File: config.mk
export PLATFORM = ihp-sg13g2
export DESIGN_NAME = ccu_snoop_arbiter
export DESIGN_NICKNAME = d
export VERILOG_FILES = /design/src/rtl/ccu_snoop_arbiter.sv
export SDC_FILE = /design/constraint.sdc
export NUM_CORES = 1
export LEC_CHECK = 0
export BUFFER_PORTS_ARGS = -buffer_cell sg13g2_buf_2
export CAP_MARGIN = 20
export CORE_MARGIN = 25
export CORE_UTILIZATION = 34
export CTS_CLUSTER_SIZE = 5
export DETAILED_ROUTE_END_ITERATION = 7
export PLACE_DENSITY = 0.95
export SYNTH_ARGS = -nofsm -noshare
export SYNTH_HDL_FRONTEND = slang
export SYNTH_SLANG_ARGS = --single-unit
export TNS_END_PERCENT = 20
File: constraint.sdc
create_clock -name clk_i -period 2.1 [get_ports clk_i]
set_clock_uncertainty 0.2 [all_clocks]
set_input_delay 0.42 -clock clk_i [delete_from_list [all_inputs] [get_ports clk_i]]
set_output_delay 0.42 -clock clk_i [all_outputs]
set_load 0.005 [all_outputs]
File: src/rtl/ccu_snoop_arbiter.sv
// Snoop master port sharing between the read-snoop (0) and write-snoop (1)
// controllers: round-robin AC arbitration, in-order CR/CD return routing.
module ccu_snoop_arbiter #(
  parameter int unsigned ADDR_WIDTH      = 64,
  parameter int unsigned DATA_WIDTH      = 64,
  parameter int unsigned MAX_OUTSTANDING = 4
) (
  input  logic                                   clk_i,
  input  logic                                   rst_ni,
  input  logic [1:0]                             req_ac_valid_i,
  output logic [1:0]                             req_ac_ready_o,
  input  logic [2*ADDR_WIDTH-1:0]                req_ac_addr_i,
  input  logic [7:0]                             req_ac_snoop_i,
  input  logic [5:0]                             req_ac_prot_i,
  output logic [1:0]                             req_cr_valid_o,
  input  logic [1:0]                             req_cr_ready_i,
  output logic [4:0]                             req_cr_resp_o,
  output logic [1:0]                             req_cd_valid_o,
  input  logic [1:0]                             req_cd_ready_i,
  output logic [DATA_WIDTH-1:0]                  req_cd_data_o,
  output logic                                   req_cd_last_o,
  output logic                                   ac_valid_o,
  input  logic                                   ac_ready_i,
  output logic [ADDR_WIDTH-1:0]                  ac_addr_o,
  output logic [3:0]                             ac_snoop_o,
  output logic [2:0]                             ac_prot_o,
  input  logic                                   cr_valid_i,
  output logic                                   cr_ready_o,
  input  logic [4:0]                             cr_resp_i,
  input  logic                                   cd_valid_i,
  output logic                                   cd_ready_o,
  input  logic [DATA_WIDTH-1:0]                  cd_data_i,
  input  logic                                   cd_last_i,
  output logic [$clog2(MAX_OUTSTANDING+1)-1:0]   outstanding_o,
  output logic                                   spurious_o
);

  localparam int unsigned PTR_W = (MAX_OUTSTANDING > 1) ? $clog2(MAX_OUTSTANDING) : 1;
  localparam int unsigned CNT_W = $clog2(MAX_OUTSTANDING + 1);
  localparam logic [PTR_W-1:0] LAST_SLOT = PTR_W'(MAX_OUTSTANDING - 1);
  localparam logic [CNT_W-1:0] FULL_CNT  = CNT_W'(MAX_OUTSTANDING);

  typedef enum logic [1:0] {
    ARB_FREE    = 2'd0,
    ARB_HOLD_R0 = 2'd1,
    ARB_HOLD_R1 = 2'd2
  } arb_state_e;

  arb_state_e arb_state_q, arb_state_d;
  logic       prio_q;
  logic       grant;
  logic       ac_hs;

  logic [MAX_OUTSTANDING-1:0] cr_mem_q, cd_mem_q;
  logic [PTR_W-1:0]           cr_wr_q, cr_rd_q, cd_wr_q, cd_rd_q;
  logic [CNT_W-1:0]           cr_cnt_q, cd_cnt_q;
  logic                       cr_full, cr_nonempty, cd_full, cd_nonempty;
  logic                       cr_head, cd_head;
  logic                       cr_hs, cd_push, cd_pop;
  logic                       spurious_q;

  function automatic logic [PTR_W-1:0] next_ptr(input logic [PTR_W-1:0] p);
    return (p == LAST_SLOT) ? '0 : p + PTR_W'(1);
  endfunction

  assign cr_nonempty = (cr_cnt_q != '0);
  assign cr_full     = (cr_cnt_q == FULL_CNT);
  assign cd_nonempty = (cd_cnt_q != '0);
  assign cd_full     = (cd_cnt_q == FULL_CNT);
  assign cr_head     = cr_mem_q[cr_rd_q];
  assign cd_head     = cd_mem_q[cd_rd_q];

  // Grant selection and lock: a stalled AC keeps its requester until accepted.
  always_comb begin
    arb_state_d = ARB_FREE;
    grant       = prio_q;
    case (arb_state_q)
      ARB_HOLD_R0: grant = 1'b0;
      ARB_HOLD_R1: grant = 1'b1;
      default:     grant = req_ac_valid_i[prio_q] ? prio_q : ~prio_q;
    endcase
    if (ac_valid_o && !ac_ready_i) begin
      arb_state_d = grant ? ARB_HOLD_R1 : ARB_HOLD_R0;
    end
  end

  // Arbitration state and round-robin pointer.
  always_ff @(posedge clk_i or negedge rst_ni) begin
    if (!rst_ni) begin
      arb_state_q <= ARB_FREE;
      prio_q      <= 1'b0;
    end else begin
      arb_state_q <= arb_state_d;
      if (ac_hs) begin
        prio_q <= ~grant;
      end
    end
  end

  assign ac_valid_o = rst_ni && (|req_ac_valid_i) && !cr_full;
  assign ac_hs      = ac_valid_o && ac_ready_i;
  assign ac_addr_o  = grant ? req_ac_addr_i[2*ADDR_WIDTH-1:ADDR_WIDTH] : req_ac_addr_i[ADDR_WIDTH-1:0];
  assign ac_snoop_o = grant ? req_ac_snoop_i[7:4] : req_ac_snoop_i[3:0];
  assign ac_prot_o  = grant ? req_ac_prot_i[5:3] : req_ac_prot_i[2:0];

  // AC ready goes back only to the granted requester.
  always_comb begin
    req_ac_ready_o = 2'b00;
    if (rst_ni && ac_ready_i && !cr_full) begin
      req_ac_ready_o[grant] = 1'b1;
    end
  end

  assign cr_ready_o    = req_cr_ready_i[cr_head] && cr_nonempty && !(cr_resp_i[0] && cd_full);
  assign cr_hs         = cr_valid_i && cr_ready_o;
  assign cd_push       = cr_hs && cr_resp_i[0];
  assign req_cr_resp_o = cr_resp_i;

  // CR valid routed to the requester at the head of the CR order FIFO.
  always_comb begin
    req_cr_valid_o          = 2'b00;
    req_cr_valid_o[cr_head] = cr_valid_i && cr_nonempty;
  end

  assign cd_ready_o    = req_cd_ready_i[cd_head] && cd_nonempty;
  assign cd_pop        = cd_valid_i && cd_ready_o && cd_last_i;
  assign req_cd_data_o = cd_data_i;
  assign req_cd_last_o = cd_last_i;

  // CD valid routed to the requester whose data-carrying CR is oldest.
  always_comb begin
    req_cd_valid_o          = 2'b00;
    req_cd_valid_o[cd_head] = cd_valid_i && cd_nonempty;
  end

  // CR order FIFO: one entry per accepted AC, retired by its CR.
  always_ff @(posedge clk_i or negedge rst_ni) begin
    if (!rst_ni) begin
      cr_mem_q <= '0;
      cr_wr_q  <= '0;
      cr_rd_q  <= '0;
      cr_cnt_q <= '0;
    end else begin
      if (ac_hs) begin
        cr_mem_q[cr_wr_q] <= grant;
        cr_wr_q           <= next_ptr(cr_wr_q);
      end
      if (cr_hs) begin
        cr_rd_q <= next_ptr(cr_rd_q);
      end
      if (ac_hs && !cr_hs) begin
        cr_cnt_q <= cr_cnt_q + CNT_W'(1);
      end else if (!ac_hs && cr_hs) begin
        cr_cnt_q <= cr_cnt_q - CNT_W'(1);
      end
    end
  end

  // CD order FIFO: one entry per CR with DataTransfer, retired by its last beat.
  always_ff @(posedge clk_i or negedge rst_ni) begin
    if (!rst_ni) begin
      cd_mem_q <= '0;
      cd_wr_q  <= '0;
      cd_rd_q  <= '0;
      cd_cnt_q <= '0;
    end else begin
      if (cd_push) begin
        cd_mem_q[cd_wr_q] <= cr_head;
        cd_wr_q           <= next_ptr(cd_wr_q);
      end
      if (cd_pop) begin
        cd_rd_q <= next_ptr(cd_rd_q);
      end
      if (cd_push && !cd_pop) begin
        cd_cnt_q <= cd_cnt_q + CNT_W'(1);
      end else if (!cd_push && cd_pop) begin
        cd_cnt_q <= cd_cnt_q - CNT_W'(1);
      end
    end
  end

  // Sticky flag for CR/CD traffic that has no matching ordering entry.
  always_ff @(posedge clk_i or negedge rst_ni) begin
    if (!rst_ni) begin
      spurious_q <= 1'b0;
    end else if ((cr_valid_i && !cr_nonempty) || (cd_valid_i && !cd_nonempty && !cd_push)) begin
      spurious_q <= 1'b1;
    end
  end

  assign outstanding_o = cr_cnt_q;
  assign spurious_o    = spurious_q;

endmodule

File: ihp-sg13g2_excerpts/config.mk
# Some lines of ihp-sg13g2/config.mk
# A value set with ?= is a default, which the design's own settings replace.
export DONT_USE_CELLS += \
sg13g2_lgcp_1 \
sg13g2_sighold \
sg13g2_slgcp_1 \
sg13g2_dfrbp_2
export CORE_MARGIN ?= 17.5
export PLACE_DENSITY ?= 0.65
export MIN_ROUTING_LAYER    ?= Metal2
export MAX_ROUTING_LAYER    ?= Metal5
File: ihp-sg13g2_excerpts/tech.lef
# Some lines of ihp-sg13g2/lef/sg13g2_tech.lef
LAYER Metal2
  TYPE ROUTING ;
  DIRECTION VERTICAL ;
  PITCH 0.48 ;
  WIDTH 0.20 ;
END Metal2
LAYER Metal3
  TYPE ROUTING ;
  DIRECTION HORIZONTAL ;
  PITCH 0.42 ;
  WIDTH 0.20 ;
END Metal3
LAYER Metal4
  TYPE ROUTING ;
  DIRECTION VERTICAL ;
  PITCH 0.48 ;
  WIDTH 0.20 ;
END Metal4
LAYER Metal5
  TYPE ROUTING ;
  DIRECTION HORIZONTAL ;
  PITCH 0.42 ;
  WIDTH 0.20 ;
END Metal5
# Some lines of ihp-sg13g2/lef/sg13g2_stdcell.lef
SITE CoreSite
  CLASS CORE ;
  SIZE 0.48 BY 3.78 ;
END CoreSite
File: ihp-sg13g2_excerpts/setRC.tcl
# Some lines of ihp-sg13g2/setRC.tcl
# kohm/um and pF/um, for estimates until the routed wires are extracted.
set_layer_rc -layer Metal2 -resistance 2.53519E-03 -capacitance 1.69121E-04
set_layer_rc -layer Metal3 -resistance 1.54329E-03 -capacitance 1.82832E-04
set_layer_rc -layer Metal4 -resistance 6.31424E-04 -capacitance 1.66454E-04
set_layer_rc -layer Metal5 -resistance 6.84051E-04 -capacitance 8.57431E-05
set_wire_rc -signal -resistance 2.07259E-03 -capacitance 1.73072E-04
set_wire_rc -clock -resistance 2.48603E-03 -capacitance 1.44812E-04
File: ihp-sg13g2_excerpts/cells.lib
/* An excerpt, not the whole library; the values are those that the flow read. Cells: for some kinds
   of gate, the type with the most instances after synthesis (run 1). It also covers part of the
   worst setup path after layout (run 1). Some of that path's arcs have their delay table, with only
   the index points near the path's slews and loads. Of an arc's conditions, only those that set its
   delay on the path are kept. Further tables are examples, with their first few index points only.
   Other cells, attributes and tables are omitted. */
/* ihp-sg13g2/lib/sg13g2_stdcell_typ_1p20V_25C.lib */
library (sg13g2_stdcell_typ_1p20V_25C) {
  delay_model : table_lookup;
  capacitive_load_unit (1,pf);
  leakage_power_unit : "1pW";
  time_unit : "1ns";
  voltage_unit : "1V";
  nom_temperature : 25;
  nom_voltage : 1.2;
  operating_conditions (sg13g2_stdcell_typ_1p20V_25C) {
    process : 1;
    temperature : 25;
    voltage : 1.2;
  }
  power_lut_template (POWER_7x7ds1) {
    variable_1 : input_transition_time;
    variable_2 : total_output_net_capacitance;
  }
  lu_table_template (TIMING_DELAY_7x7ds1) {
    variable_1 : input_net_transition;
    variable_2 : total_output_net_capacitance;
  }
  power_lut_template (passive_POWER_7x1ds1) {
    variable_1 : input_transition_time;
  }
  cell (sg13g2_a21oi_1) {
    area : 9.072;
    pin (Y) {
      direction : "output";
      function : "!((A1*A2)+B1)";
      timing () {
        related_pin : "B1";
        timing_sense : negative_unate;
        timing_type : combinational;
        when : "(A1 * !A2)";
        cell_rise (TIMING_DELAY_7x7ds1) {
          index_1 ("0.0186, 0.0966");
          index_2 ("0.001, 0.0234, 0.039");
          values ( \
            "0.0442518, 0.177882, 0.26846", \
            "0.0714742, 0.213119, 0.303945" \
          );
        }
      }
    }
    pin (A1) {
      direction : "input";
      capacitance : 0.00301392;
      rise_capacitance : 0.00298592;
      fall_capacitance : 0.00304192;
    }
    pin (A2) {
      direction : "input";
      capacitance : 0.00304949;
      rise_capacitance : 0.00309582;
      fall_capacitance : 0.00300316;
    }
    pin (B1) {
      direction : "input";
      capacitance : 0.00287829;
      rise_capacitance : 0.0029488;
      fall_capacitance : 0.00280779;
    }
  }
  cell (sg13g2_buf_1) {
    area : 7.2576;
    cell_leakage_power : 110.317;
    pin (X) {
      direction : "output";
      function : "A";
      timing () {
        related_pin : "A";
        timing_sense : positive_unate;
        timing_type : combinational;
        cell_rise (TIMING_DELAY_7x7ds1) {
          index_1 ("0.0186, 0.0966");
          index_2 ("0.0234, 0.039, 0.0648");
          values ( \
            "0.115315, 0.158891, 0.230819", \
            "0.149228, 0.192875, 0.26469" \
          );
        }
      }
    }
    pin (A) {
      direction : "input";
      capacitance : 0.00226339;
      rise_capacitance : 0.00229273;
      fall_capacitance : 0.00223405;
    }
  }
  cell (sg13g2_buf_2) {
    area : 9.072;
    pin (X) {
      direction : "output";
      function : "A";
      timing () {
        related_pin : "A";
        timing_sense : positive_unate;
        timing_type : combinational;
        cell_fall (TIMING_DELAY_7x7ds1) {
          index_1 ("0.0186, 0.0966, 0.174");
          index_2 ("0.001, 0.0468");
          values ( \
            "0.0610477, 0.122568", \
            "0.0973287, 0.160149", \
            "0.121182, 0.185907" \
          );
        }
      }
    }
    pin (A) {
      direction : "input";
      capacitance : 0.00261926;
      rise_capacitance : 0.002663;
      fall_capacitance : 0.00257552;
    }
  }
  cell (sg13g2_dfrbpq_1) {
    area : 48.9888;
    cell_leakage_power : 510.516;
    pin (Q) {
      direction : "output";
      function : "IQ";
    }
    pin (CLK) {
      direction : "input";
      capacitance : 0.00276968;
      rise_capacitance : 0.00296935;
      fall_capacitance : 0.00253673;
      internal_power () {
        rise_power (passive_POWER_7x1ds1) {
          index_1 ("0.0186, 0.0966");
          values ( \
            "0.0110468, 0.0106605" \
          );
        }
      }
    }
    pin (D) {
      direction : "input";
      capacitance : 0.00141962;
      rise_capacitance : 0.00140953;
      fall_capacitance : 0.00142972;
    }
    pin (RESET_B) {
      direction : "input";
      capacitance : 0.00508666;
      rise_capacitance : 0.00509659;
      fall_capacitance : 0.00507838;
    }
    ff (IQ,IQN) {
      clear : "RESET_B'";
      clocked_on : "CLK";
      next_state : "D";
    }
  }
  cell (sg13g2_mux2_1) {
    area : 18.144;
    cell_leakage_power : 246.339;
    pin (X) {
      direction : "output";
      function : "(!S*A0)+(S*A1)";
      timing () {
        related_pin : "S";
        timing_sense : negative_unate;
        timing_type : combinational;
        when : "(A0 * !A1)";
        cell_fall (TIMING_DELAY_7x7ds1) {
          index_1 ("0.174, 0.3294");
          index_2 ("0.001, 0.0234, 0.039");
          values ( \
            "0.193266, 0.259153, 0.295551", \
            "0.223782, 0.289763, 0.326061" \
          );
        }
      }
      internal_power () {
        related_pin : "S";
        rise_power (POWER_7x7ds1) {
          index_1 ("0.0186, 0.0966, 0.174");
          index_2 ("0.001, 0.0234, 0.039");
          values ( \
            "0.00907677, 0.00945737, 0.00948487", \
            "0.00898543, 0.00934673, 0.00940513", \
            "0.00895423, 0.00924473, 0.00930633" \
          );
        }
      }
    }
    pin (A0) {
      direction : "input";
      capacitance : 0.00278055;
      rise_capacitance : 0.00282301;
      fall_capacitance : 0.00273808;
    }
    pin (A1) {
      direction : "input";
      capacitance : 0.00288461;
      rise_capacitance : 0.0029269;
      fall_capacitance : 0.00284232;
    }
    pin (S) {
      direction : "input";
      capacitance : 0.00505031;
      rise_capacitance : 0.00509659;
      fall_capacitance : 0.00500403;
    }
  }
  cell (sg13g2_nor2_1) {
    area : 7.2576;
    pin (Y) {
      direction : "output";
      function : "!(A+B)";
      timing () {
        related_pin : "A";
        timing_sense : negative_unate;
        timing_type : combinational;
        cell_rise (TIMING_DELAY_7x7ds1) {
          index_1 ("0.0186, 0.0966");
          index_2 ("0.001, 0.0234");
          values ( \
            "0.0419479, 0.172917", \
            "0.0656106, 0.20404" \
          );
        }
      }
    }
    pin (A) {
      direction : "input";
      capacitance : 0.00304068;
      rise_capacitance : 0.00301218;
      fall_capacitance : 0.00306918;
    }
    pin (B) {
      direction : "input";
      capacitance : 0.00291906;
      rise_capacitance : 0.00299277;
      fall_capacitance : 0.00284534;
    }
  }
}
# The excerpt's cells in the synthesized netlist (run 1)

Cells by type:

| library cell     | number | area (um2) |
|---|---|---|
| buf_1            | 79     | 573.4 |
| mux2_1           | 76     | 1,378.9 |
| dfrbpq_1         | 26     | 1,273.7 |
| nor2_1           | 11     | 79.8 |
| a21oi_1          | 4      | 36.3 |
| buf_2            | 1      | 9.1 |
| other types (19) | 76     | 874.5 |
| total            | 273    | 4,225.7 |

# Worst setup path after layout (run 1), arc by arc

Loads are pin plus wire capacitance. Wire resistance can move a delay away from a plain table lookup.

Kind: input port to output port
Input arrival: 0.4200 ns

Arc by arc:

| library cell | arc   | transitions | input wire delay (ns) | input transition (ns) | load capacitance (pF) | cell delay (ns) | arrival at the output (ns) |
|---|---|---|---|---|---|---|---|
| buf_2        | A->X  | fall->fall  | 0.0002                | 0.0003                | 0.0126                | 0.0681          | 0.4882 |
| nor2_1       | A->Y  | fall->rise  | 0.0002                | 0.0310                | 0.0046                | 0.0668          | 0.5552 |
| a221oi_1     | C1->Y | rise->fall  | 0.0000                | 0.0592                | 0.0037                | 0.0458          | 0.6011 |
| a21oi_1      | B1->Y | fall->rise  | 0.0000                | 0.0702                | 0.0093                | 0.1139          | 0.7150 |
| buf_8        | A->X  | rise->rise  | 0.0000                | 0.1057                | 0.0562                | 0.1182          | 0.8333 |
| buf_1        | A->X  | rise->rise  | 0.0011                | 0.0428                | 0.0560                | 0.2163          | 1.0508 |
| mux2_1       | S->X  | rise->fall  | 0.0009                | 0.2324                | 0.0090                | 0.2282          | 1.2798 |
| buf_2        | A->X  | fall->fall  | 0.0001                | 0.0505                | 0.0116                | 0.0902          | 1.3702 |

Data arrival time: 1.3703 ns
Required time: 1.4800 ns
Setup slack: 0.1097 ns

==> impl_metrics.py, run 1 <==
metrics = {
    "place": {
        "gp_congestion": 0.649,
        "hpwl_um": 18500,
        "portBuffers": 240,
    },
    "detailed_routing": {
        "vias": 2589,
        "drc": 0,
        "wl_um": 19800,
        "first_iter_violations": 184,
        "vias_per_cell": 5.65,
        "wl_metal2_um": 10600,
        "dr_wl_metal3_um": 8880,
        "avgRoutedWirePerCell_um": 43.3,
        "antenna_left": 0,
        "drt_first_pass_iters": 4,
        "routed.top_layer": "Metal4",
        "routed-wl-metal4_um": 383,
    },
    "floorplan": {
        "io_pins": 377,
        "start_util": 0.348,
        "die_x_um": 161,
        "dieArea_um2": 26100,
        "core_area_um2": 12200,
        "tap_cells": 0,
        "rows": 29,
        "die_y_um": 161,
    },
    "timing": {
        "hold_viol": 0,
        "setup-violations-final": 0,
        "fmax_mhz": 502,
        "tns_ns": 0,
        "slew_viol_final": 0,
        "rsz0062_at_grt": "false",
        "fin_crit_sh": 0.948,
        "tightest_slew_ns": 0.283,
        "min_period_ns": 1.99,
        "drv_fanout": 0,
        "relSlewSlack": 0.887,
    },
    "yosys": {
        "synth_nets": 496,
        "synth_area_per_cell_um2": 15.5,
        "syn_area_um2": 4230,
        "yosys_register_bits": 26,
        "synth.yosys.seq_area_share": 0.301,
        "synth_top_cell_by_area": "mux2_1",
        "synthDistinctLibCells": 25,
        "synth_top_area_frac": 0.326,
        "yosysWarnings": 1,
        "synth.area.top_cells": "mux2_1, dfrbpq_1, buf_1, xnor2_1, xor2_1",
        "synthCells": 273,
    },
    "clock_tree": {
        "clockRootBuffer": "buf_4",
        "cts_setup_buffers": 0,
        "cts_sinks": 26,
        "cts_buffer_depth": 2,
        "cts_resized": 0,
        "clk_latency_ns": 0.19,
        "clk_pin_slew_ns": 0.04,
        "postCtsHoldBufs": 0,
        "tritoncts": "built",
        "cts_buffers": 5,
        "cts.htree.levels": 2,
    },
    "critical_path": {
        "critPathCaptureType": "output port",
        "r2r_start": "cr_rd_q[0]",
        "setup.worst_path.start": "req_ac_valid_i[0]",
        "critPathKind": "input port to output port",
        "worst_r2r_endpoint": "cd_mem_q[1]",
        "critical_path_required_ns": 1.48,
        "regToRegSetupSlack_ns": 0.34,
        "r2r_cells": 6,
        "crit_path_max_fanout": 8,
        "crit_path_start_kind": "input port",
        "crit_end": "ac_addr_o[52]",
        "crit_arrival_ns": 1.37,
    },
    "global_route": {
        "overflow": 0,
        "antenna_found_initial": 0,
        "grt_max_degree": 9,
        "grt_pass1_wl_um": 26200,
        "grt_usage": 0.0969,
        "grt_pass1_vias": 2715,
    },
    "power_and_ir_drop": {
        "p_leak_nw": 427,
        "p_per_area_nw_per_um2": 486,
        "totalPowerFinal_mw": 2.96,
        "irDropWorstVdd_uv": 4850,
    },
    "cells_and_area": {
        "nFillCells": 712,
        "layout_common_cells": "buf_2, mux2_1, dfrbpq_1",
        "drive_gt1_frac": 0.559,
        "area_growth_syn_to_layout_pct": 44.2,
        "fin_nets": 681,
        "final_core_util": 0.501,
        "antenna_cells": 0,
        "final_common_cell": "buf_2",
    },
    "hold_path": {
        "worstHoldPathType": "register to register",
    },
    "status": {
        "status": "completed",
    },
    "job": {
        "max-cap-violations": 0,
    },
}
-- metal layers --
metal	up-vias	GRT usage
Metal1	1256	-
Metal2	1287	0.241
Metal3	46	0.153
Metal4	0	0.00382
Metal5	-	0
-- through the flow --
step                setup WS, ns  hold WS, ns  instance area (µm²)  instances
floorplan                  0.245       0.0623                 4230        273
global placement           0.141       0.0751                 6010        451
detailed placement         0.126       0.0806                 6010        451
CTS                        0.113       0.0946                 6090        458
global route              0.0232        0.107                 6090        458
finish                     0.110       0.0902                 6090        458
-- logic make-up (layout without fill, tap and decap cells) --
logic type      after synthesis  in the layout  synth area share
simple gates                 53             53             0.109
compound gates               10             10            0.0232
mux                          82             82             0.363
buf+inv                      87            272             0.151
xor+xnor                     15             15            0.0515
flops                        26             26             0.301
-- where the power goes --
part / total, mW / internal (mW) / switching, mW
combinational: 1.67 / 1.01 / 0.660
clock: 0.195 / 0.0909 / 0.104
sequential: 1.10 / 0.969 / 0.129
-- how the worst min path moves through the flow --
stage	to	cells after the start	startpoint
after floorplan	cr_mem_q[2]	2	cr_mem_q[2]
after global placement	cr_mem_q[3]	2	cr_mem_q[3]
after detailed placement	cd_rd_q[1]	1	cd_rd_q[1]
after CTS	cr_mem_q[3]	2	cr_mem_q[3]
after global routing	cr_rd_q[1]	1	cr_rd_q[1]
final	cr_mem_q[3]	2	cr_mem_q[3]
-- cells in the mapped netlist --
library cell  count
or2_1             3
nand3b_1          2
inv_1             6
nand3_1           6
buf_8             1
xnor2_1           8
o21ai_1           4
nand4_1           1
nor2_1           11
mux4_1            2
nor2b_1           6
mux2_1           76
a22oi_1           1
nor4_1            1
a221oi_1          1
nor3_1            6
nand2_1          11
and2_1            3
xor2_1            7
dfrbpq_1         26
and3_1            3
mux2_2            4
a21oi_1           4
buf_2             1
buf_1            79
-- registers in the layout (all words and copies together) (netlist names) --
name,cells
cr_wr_q,2
spurious_o,1
cr_mem_q,4
cd_wr_q,2
outstanding_o,3
prio_q,1
cd_cnt_q,3
cr_rd_q,2
cd_rd_q,2
cd_mem_q,4
arb_state_q,2
-- worst max-delay path, stage by stage --
cell      delay, ns
buf_2          0.07
nor2_1         0.07
a221oi_1       0.05
a21oi_1        0.11
buf_8          0.12
buf_1          0.22
mux2_1         0.23
buf_2          0.09
-- cell type report --
class / count / area [µm²] / share of cell area
flip-flops and latches: 26 / 1270 / 0.209
multi-input cells: 160 / 2310 / 0.380
repair buffers: 259 / 2390 / 0.392
clock inverters: 2 / 10.9 / 0.00179
clock buffers: 5 / 72.6 / 0.0119
inverters: 6 / 32.7 / 0.00536
Power figures use the tool's default switching activity.
==> run 2: changes to the inputs <==
--- a/config.mk
+++ b/config.mk
@@ -7,11 +7,13 @@
 export LEC_CHECK = 0
 export BUFFER_PORTS_ARGS = -buffer_cell sg13g2_buf_2
 export CAP_MARGIN = 20
+export CELL_PAD_IN_SITES_DETAIL_PLACEMENT = 1
+export CELL_PAD_IN_SITES_GLOBAL_PLACEMENT = 1
 export CORE_MARGIN = 25
-export CORE_UTILIZATION = 34
+export CORE_UTILIZATION = 21
 export CTS_CLUSTER_SIZE = 5
 export DETAILED_ROUTE_END_ITERATION = 7
-export PLACE_DENSITY = 0.95
+export PLACE_DENSITY = 0.92
 export SYNTH_ARGS = -nofsm -noshare
 export SYNTH_HDL_FRONTEND = slang
 export SYNTH_SLANG_ARGS = --single-unit
==> impl_metrics.py, run 2 (synthesis results as in run 1) <==
metrics = {
    "status": {
        "status": "completed",
    },
    "power_and_ir_drop": {
        "pwr-share-clk": 0.096,
        "internal_power_mw": 2.14,
        "p_per_area_nw_per_um2": 500,
        "swShare": 0.299,
        "totalPowerFinal_mw": 3.06,
        "p_leak_nw": 846,
        "switchingPower_mw": 0.916,
        "irDropWorstVdd_uv": 5710,
        "power_frac_comb": 0.541,
        "seq_power_share": 0.362,
    },
    "critical_path": {
        "critical_path_required_ns": 1.48,
        "crit_path_frequent_cell": "buf_2",
        "critPathKind": "input port to output port",
        "crit_arrival_ns": 1.39,
        "critPathCaptureType": "output port",
        "path_cells": "buf_2 > nor2_1 > a221oi_1 > a21oi_1 > buf_8 > buf_1 > mux2_1 > buf_2",
        "regToRegSetupSlack_ns": 0.27,
        "r2r_cells": 6,
        "cp_slowest_stage_delay_ns": 0.24,
        "crit_path_max_fanout": 8,
        "crit_path_start_kind": "input port",
        "critPathSlowestCell": "mux2_1",
    },
    "detailed_routing": {
        "vias": 2510,
        "vias_per_cell": 5.47,
        "wl_um": 18900,
        "first_iter_violations": 136,
        "antenna_left": 0,
        "avgRoutedWirePerCell_um": 41.1,
        "wl_metal2_um": 8370,
        "drt_first_pass_iters": 4,
        "dr_wl_metal3_um": 9990,
        "drc": 0,
        "routed-wl-metal4_um": 528,
    },
    "clock_tree": {
        "cts_buffers": 5,
        "tritoncts": "built",
        "cts_buffer_depth": 2,
        "cts_sinks": 26,
        "clk_latency_ns": 0.14,
        "cts_setup_buffers": 0,
        "clockRootBuffer": "buf_8",
        "clk_pin_slew_ns": 0.03,
        "cts.htree.levels": 2,
    },
    "cells_and_area": {
        "final_core_util": 0.310,
        "final_common_cell": "buf_2",
        "multiInputGateArea_um2": 2310,
        "layout_common_cells": "buf_2, mux2_1, dfrbpq_1",
        "fin_nets": 682,
        "area_growth_syn_to_layout_pct": 45.0,
        "seq_area_um2": 1270,
        "top_regs": "cd_mem_q: 4 flops, cr_mem_q: 4 flops",
        "antenna_cells": 0,
        "drive_gt1_frac": 0.556,
        "final_cells": 459,
        "nFillCells": 1483,
    },
    "timing": {
        "rsz0062_at_grt": "false",
        "hold_viol": 0,
        "fin_crit_sh": 0.957,
        "relSlewSlack": 0.871,
        "setup-violations-final": 0,
        "fmax_mhz": 498,
        "tns_ns": 0,
        "min_period_ns": 2.01,
        "drv_fanout": 0,
        "tightest_slew_ns": 0.324,
        "slew_viol_final": 0,
    },
    "global_route": {
        "grt_pass1_vias": 2727,
        "use_metal3": 0.115,
        "grt_usage": 0.0626,
        "use_metal2": 0.131,
        "antenna_found_initial": 0,
        "grt_pass1_wl_um": 24800,
        "grt_max_degree": 9,
        "busiest_layer": "Metal2",
        "overflow": 0,
        "use_metal4": 0.00610,
    },
    "hold_path": {
        "whs_path_depth": 1,
        "worstHoldPathType": "register to register",
    },
    "place": {
        "hpwl_um": 17500,
        "dp_cells": 452,
        "portBuffers": 240,
        "gp_congestion": 0.661,
    },
    "floorplan": {
        "die_x_um": 192,
        "start_util": 0.214,
        "io_pins": 377,
        "core_area_um2": 19700,
        "dieArea_um2": 36800,
        "tap_cells": 0,
        "rows": 37,
        "die_y_um": 192,
    },
    "job": {
        "max-cap-violations": 0,
    },
}
run 2: per-layer routing:
metal | vias to the layer above | share of wire
Metal2 | 1198 | 0.44
Metal3 | 53 | 0.53
Metal5 | - | 0
Metal4 | 0 | 0.028
Metal1 | 1259 | -
run 2: per-stage QoR:
step | instance area (µm²) | hold slack, ns | setup slack, ns
final | 6130 | 0.0882 | 0.0910
after floorplan | 4230 | 0.0623 | 0.245
after detailed placement | 5990 | 0.0795 | 0.0253
after global placement | 5990 | 0.0765 | 0.0848
after global routing | 6130 | 0.107 | 0.000350
after CTS | 6120 | 0.0890 | 0.0236
run 2: layout make-up:
cell class,instances,share of cell area
Multi-Input combinational cell,160,0.378
Inverter,6,0.00533
Sequential cell,26,0.208
Clock buffer,5,0.0193
Clock inverter,2,0.00178
Timing Repair Buffer,260,0.388
run 2: worst max-delay path: cells and delay by family:
family | cells | cell delay [ns]
buffers and inverters | 4 | 0.48
muxes | 1 | 0.24
AOI/OAI and AO/OA | 2 | 0.17
and+or+nand+nor | 1 | 0.07
run 2: worst paths after layout:
kind	start	end
setup reg to reg	cr_rd_q[0]	cd_cnt_q[2]
hold / removal	cd_rd_q[1]	cd_rd_q[1]
max in group asynchronous	rst_ni	prio_q
min in group asynchronous	rst_ni	cd_wr_q[0]
setup / recovery	req_ac_valid_i[0]	ac_addr_o[20]
hold reg to reg	cd_rd_q[1]	cd_rd_q[1]
run 2: what timing repair did:
| item | 4_1_cts | 5_1_grt |
|---|---|---|
| hold buffers | 0 | 0 |
| gates resized for setup | 0 | 1 |
| endpoints found under the setup margin | 0 | 8 |
run 2: power groups by stage:
stage | clock [mW] | sequential [mW] | combinational, mW
after floorplan | 0 | 1.07 | 0.976
after global placement | 0 | 1.10 | 1.61
after detailed placement | 0 | 1.11 | 1.66
after CTS | 0.298 | 1.11 | 1.67
after global routing | 0.316 | 1.13 | 1.79
final | 0.294 | 1.11 | 1.66
==> run 3: changes to the inputs <==
--- a/config.mk
+++ b/config.mk
@@ -9,6 +9,7 @@
 export CAP_MARGIN = 20
 export CELL_PAD_IN_SITES_DETAIL_PLACEMENT = 1
 export CELL_PAD_IN_SITES_GLOBAL_PLACEMENT = 1
+export CORE_ASPECT_RATIO = 0.75
 export CORE_MARGIN = 25
 export CORE_UTILIZATION = 21
 export CTS_CLUSTER_SIZE = 5
==> impl_metrics.py, run 3 (synthesis results as in run 1) <==
metrics = {
    "timing": {
        "tns_ns": 0,
        "relSlewSlack": 0.891,
        "fin_crit_sh": 0.962,
        "layout_setup_ws_ns": 0.0801,
        "hold_ws_ns": 0.0913,
        "tightest_slew_ns": 0.273,
        "slew_viol_final": 0,
        "fmax_mhz": 495,
        "min_period_ns": 2.02,
        "rsz0062_at_grt": "false",
        "hold_viol": 0,
        "setup-violations-final": 0,
        "drv_fanout": 0,
    },
    "clock_tree": {
        "clk_latency_ns": 0.14,
        "cts_sinks": 26,
        "cts_buffers": 5,
        "cts_buffer_depth": 2,
        "cts.htree.levels": 2,
        "tritoncts": "built",
        "clk_pin_slew_ns": 0.03,
        "cts_setup_buffers": 0,
        "clockRootBuffer": "buf_8",
        "postCtsHoldBufs": 0,
    },
    "critical_path": {
        "cp_top_family": "buffers and inverters",
        "critPathSlowestCell": "mux2_1",
        "critPathCaptureType": "output port",
        "crit_path_start_kind": "input port",
        "crit_arrival_ns": 1.40,
        "critPathBufInv": 4,
        "crit_path_max_fanout": 8,
        "critPathKind": "input port to output port",
        "cp_slowest_stage_delay_ns": 0.24,
        "crit_path_frequent_cell": "buf_2",
        "critical_path_required_ns": 1.48,
        "path_cells": "buf_2 > nor2_1 > a221oi_1 > a21oi_1 > buf_8 > buf_1 > mux2_1 > buf_2",
    },
    "detailed_routing": {
        "avgRoutedWirePerCell_um": 42.1,
        "antenna_left": 0,
        "first_iter_violations": 144,
        "wl_metal2_um": 10700,
        "wl_um": 19300,
        "routed.top_layer": "Metal4",
        "routed-wl-metal4_um": 413,
        "vias_per_cell": 5.56,
        "drt_first_pass_iters": 4,
        "dr_wl_metal3_um": 8200,
        "drc": 0,
        "vias": 2551,
    },
    "cells_and_area": {
        "antenna_cells": 0,
        "fin_nets": 682,
        "seq_area_um2": 1270,
        "top_regs": "cd_mem_q: 4 flops, cr_mem_q: 4 flops",
        "multiInputGateArea_um2": 2310,
        "nFillCells": 1477,
        "drive_gt1_frac": 0.564,
        "final_common_cell": "buf_2",
        "layout_common_cells": "buf_2, mux2_1, dfrbpq_1",
        "final_cells": 459,
        "area_growth_syn_to_layout_pct": 45.3,
    },
    "global_route": {
        "overflow": 0,
        "antenna_found_initial": 0,
        "grt_pass1_wl_um": 26300,
        "grt_pass1_vias": 2830,
        "grt_usage": 0.0662,
        "grt_max_degree": 9,
    },
    "floorplan": {
        "die_y_um": 173,
        "io_pins": 377,
        "rows": 32,
        "die_x_um": 214,
        "core_area_um2": 19700,
        "tap_cells": 0,
        "start_util": 0.214,
        "dieArea_um2": 37000,
    },
    "power_and_ir_drop": {
        "irDropWorstVdd_uv": 3380,
        "p_leak_nw": 847,
        "p_per_area_nw_per_um2": 502,
    },
    "place": {
        "dp_cells": 452,
        "hpwl_um": 17800,
        "gp_congestion": 0.654,
        "portBuffers": 240,
        "place_ws_ns": 0.0711,
    },
    "status": {
        "status": "completed",
    },
    "hold_path": {
        "worstHoldPathType": "register to register",
    },
    "job": {
        "max-cap-violations": 0,
    },
}
## run 3: power by group
group,internal [mW],switching (mW),total [mW]
registers,0.972,0.139,1.11
clock network,0.179,0.117,0.296
logic,1.00,0.671,1.67
total,2.15,0.927,3.08
## run 3: cell type report
cell class | instances | area share
Timing Repair Buffer | 260 | 0.389
Multi-Input combinational cell | 160 | 0.377
Sequential cell | 26 | 0.208
Clock buffer | 5 | 0.0192
Inverter | 6 | 0.00532
Clock inverter | 2 | 0.00177
## run 3: per-stage QoR
stage / power [mW] / util / cell area (µm²)
finish: 3.08 / 0.311 / 6140
global route: 3.27 / 0.311 / 6140
CTS: 3.11 / 0.311 / 6140
detailed placement: 2.80 / 0.304 / 6010
global placement: 2.73 / 0.304 / 6010
floorplan: 2.05 / - / 4230
## run 3: repair_timing
| action | 4_1_cts | 5_1_grt |
|---|---|---|
| endpoints found under the hold margin | 0 | 0 |
| setup endpoints to repair | 0 | 7 |
| gates resized for setup | 0 | 1 |
## run 3: routing by layer
layer,global-route usage,vias up
Metal1,-,1257
Metal2,0.168,1246
Metal3,0.102,48
Metal4,0.00198,0
Metal5,0,-
## run 3: path summary, 6_finish.rpt
check	end	cells past startpoint	slack, ns	from
worst max register to register	cd_mem_q[1]	6	0.30	cr_rd_q[0]
worst max-delay path	ac_addr_o[26]	8	0.08	req_ac_valid_i[0]
worst min register to register	cd_rd_q[1]	1	0.09	cd_rd_q[1]
max in group asynchronous	cr_mem_q[3]	3	0.81	rst_ni
min in group asynchronous	cd_rd_q[1]	1	0.33	rst_ni
worst min-delay path	cd_rd_q[1]	1	0.09	cd_rd_q[1]
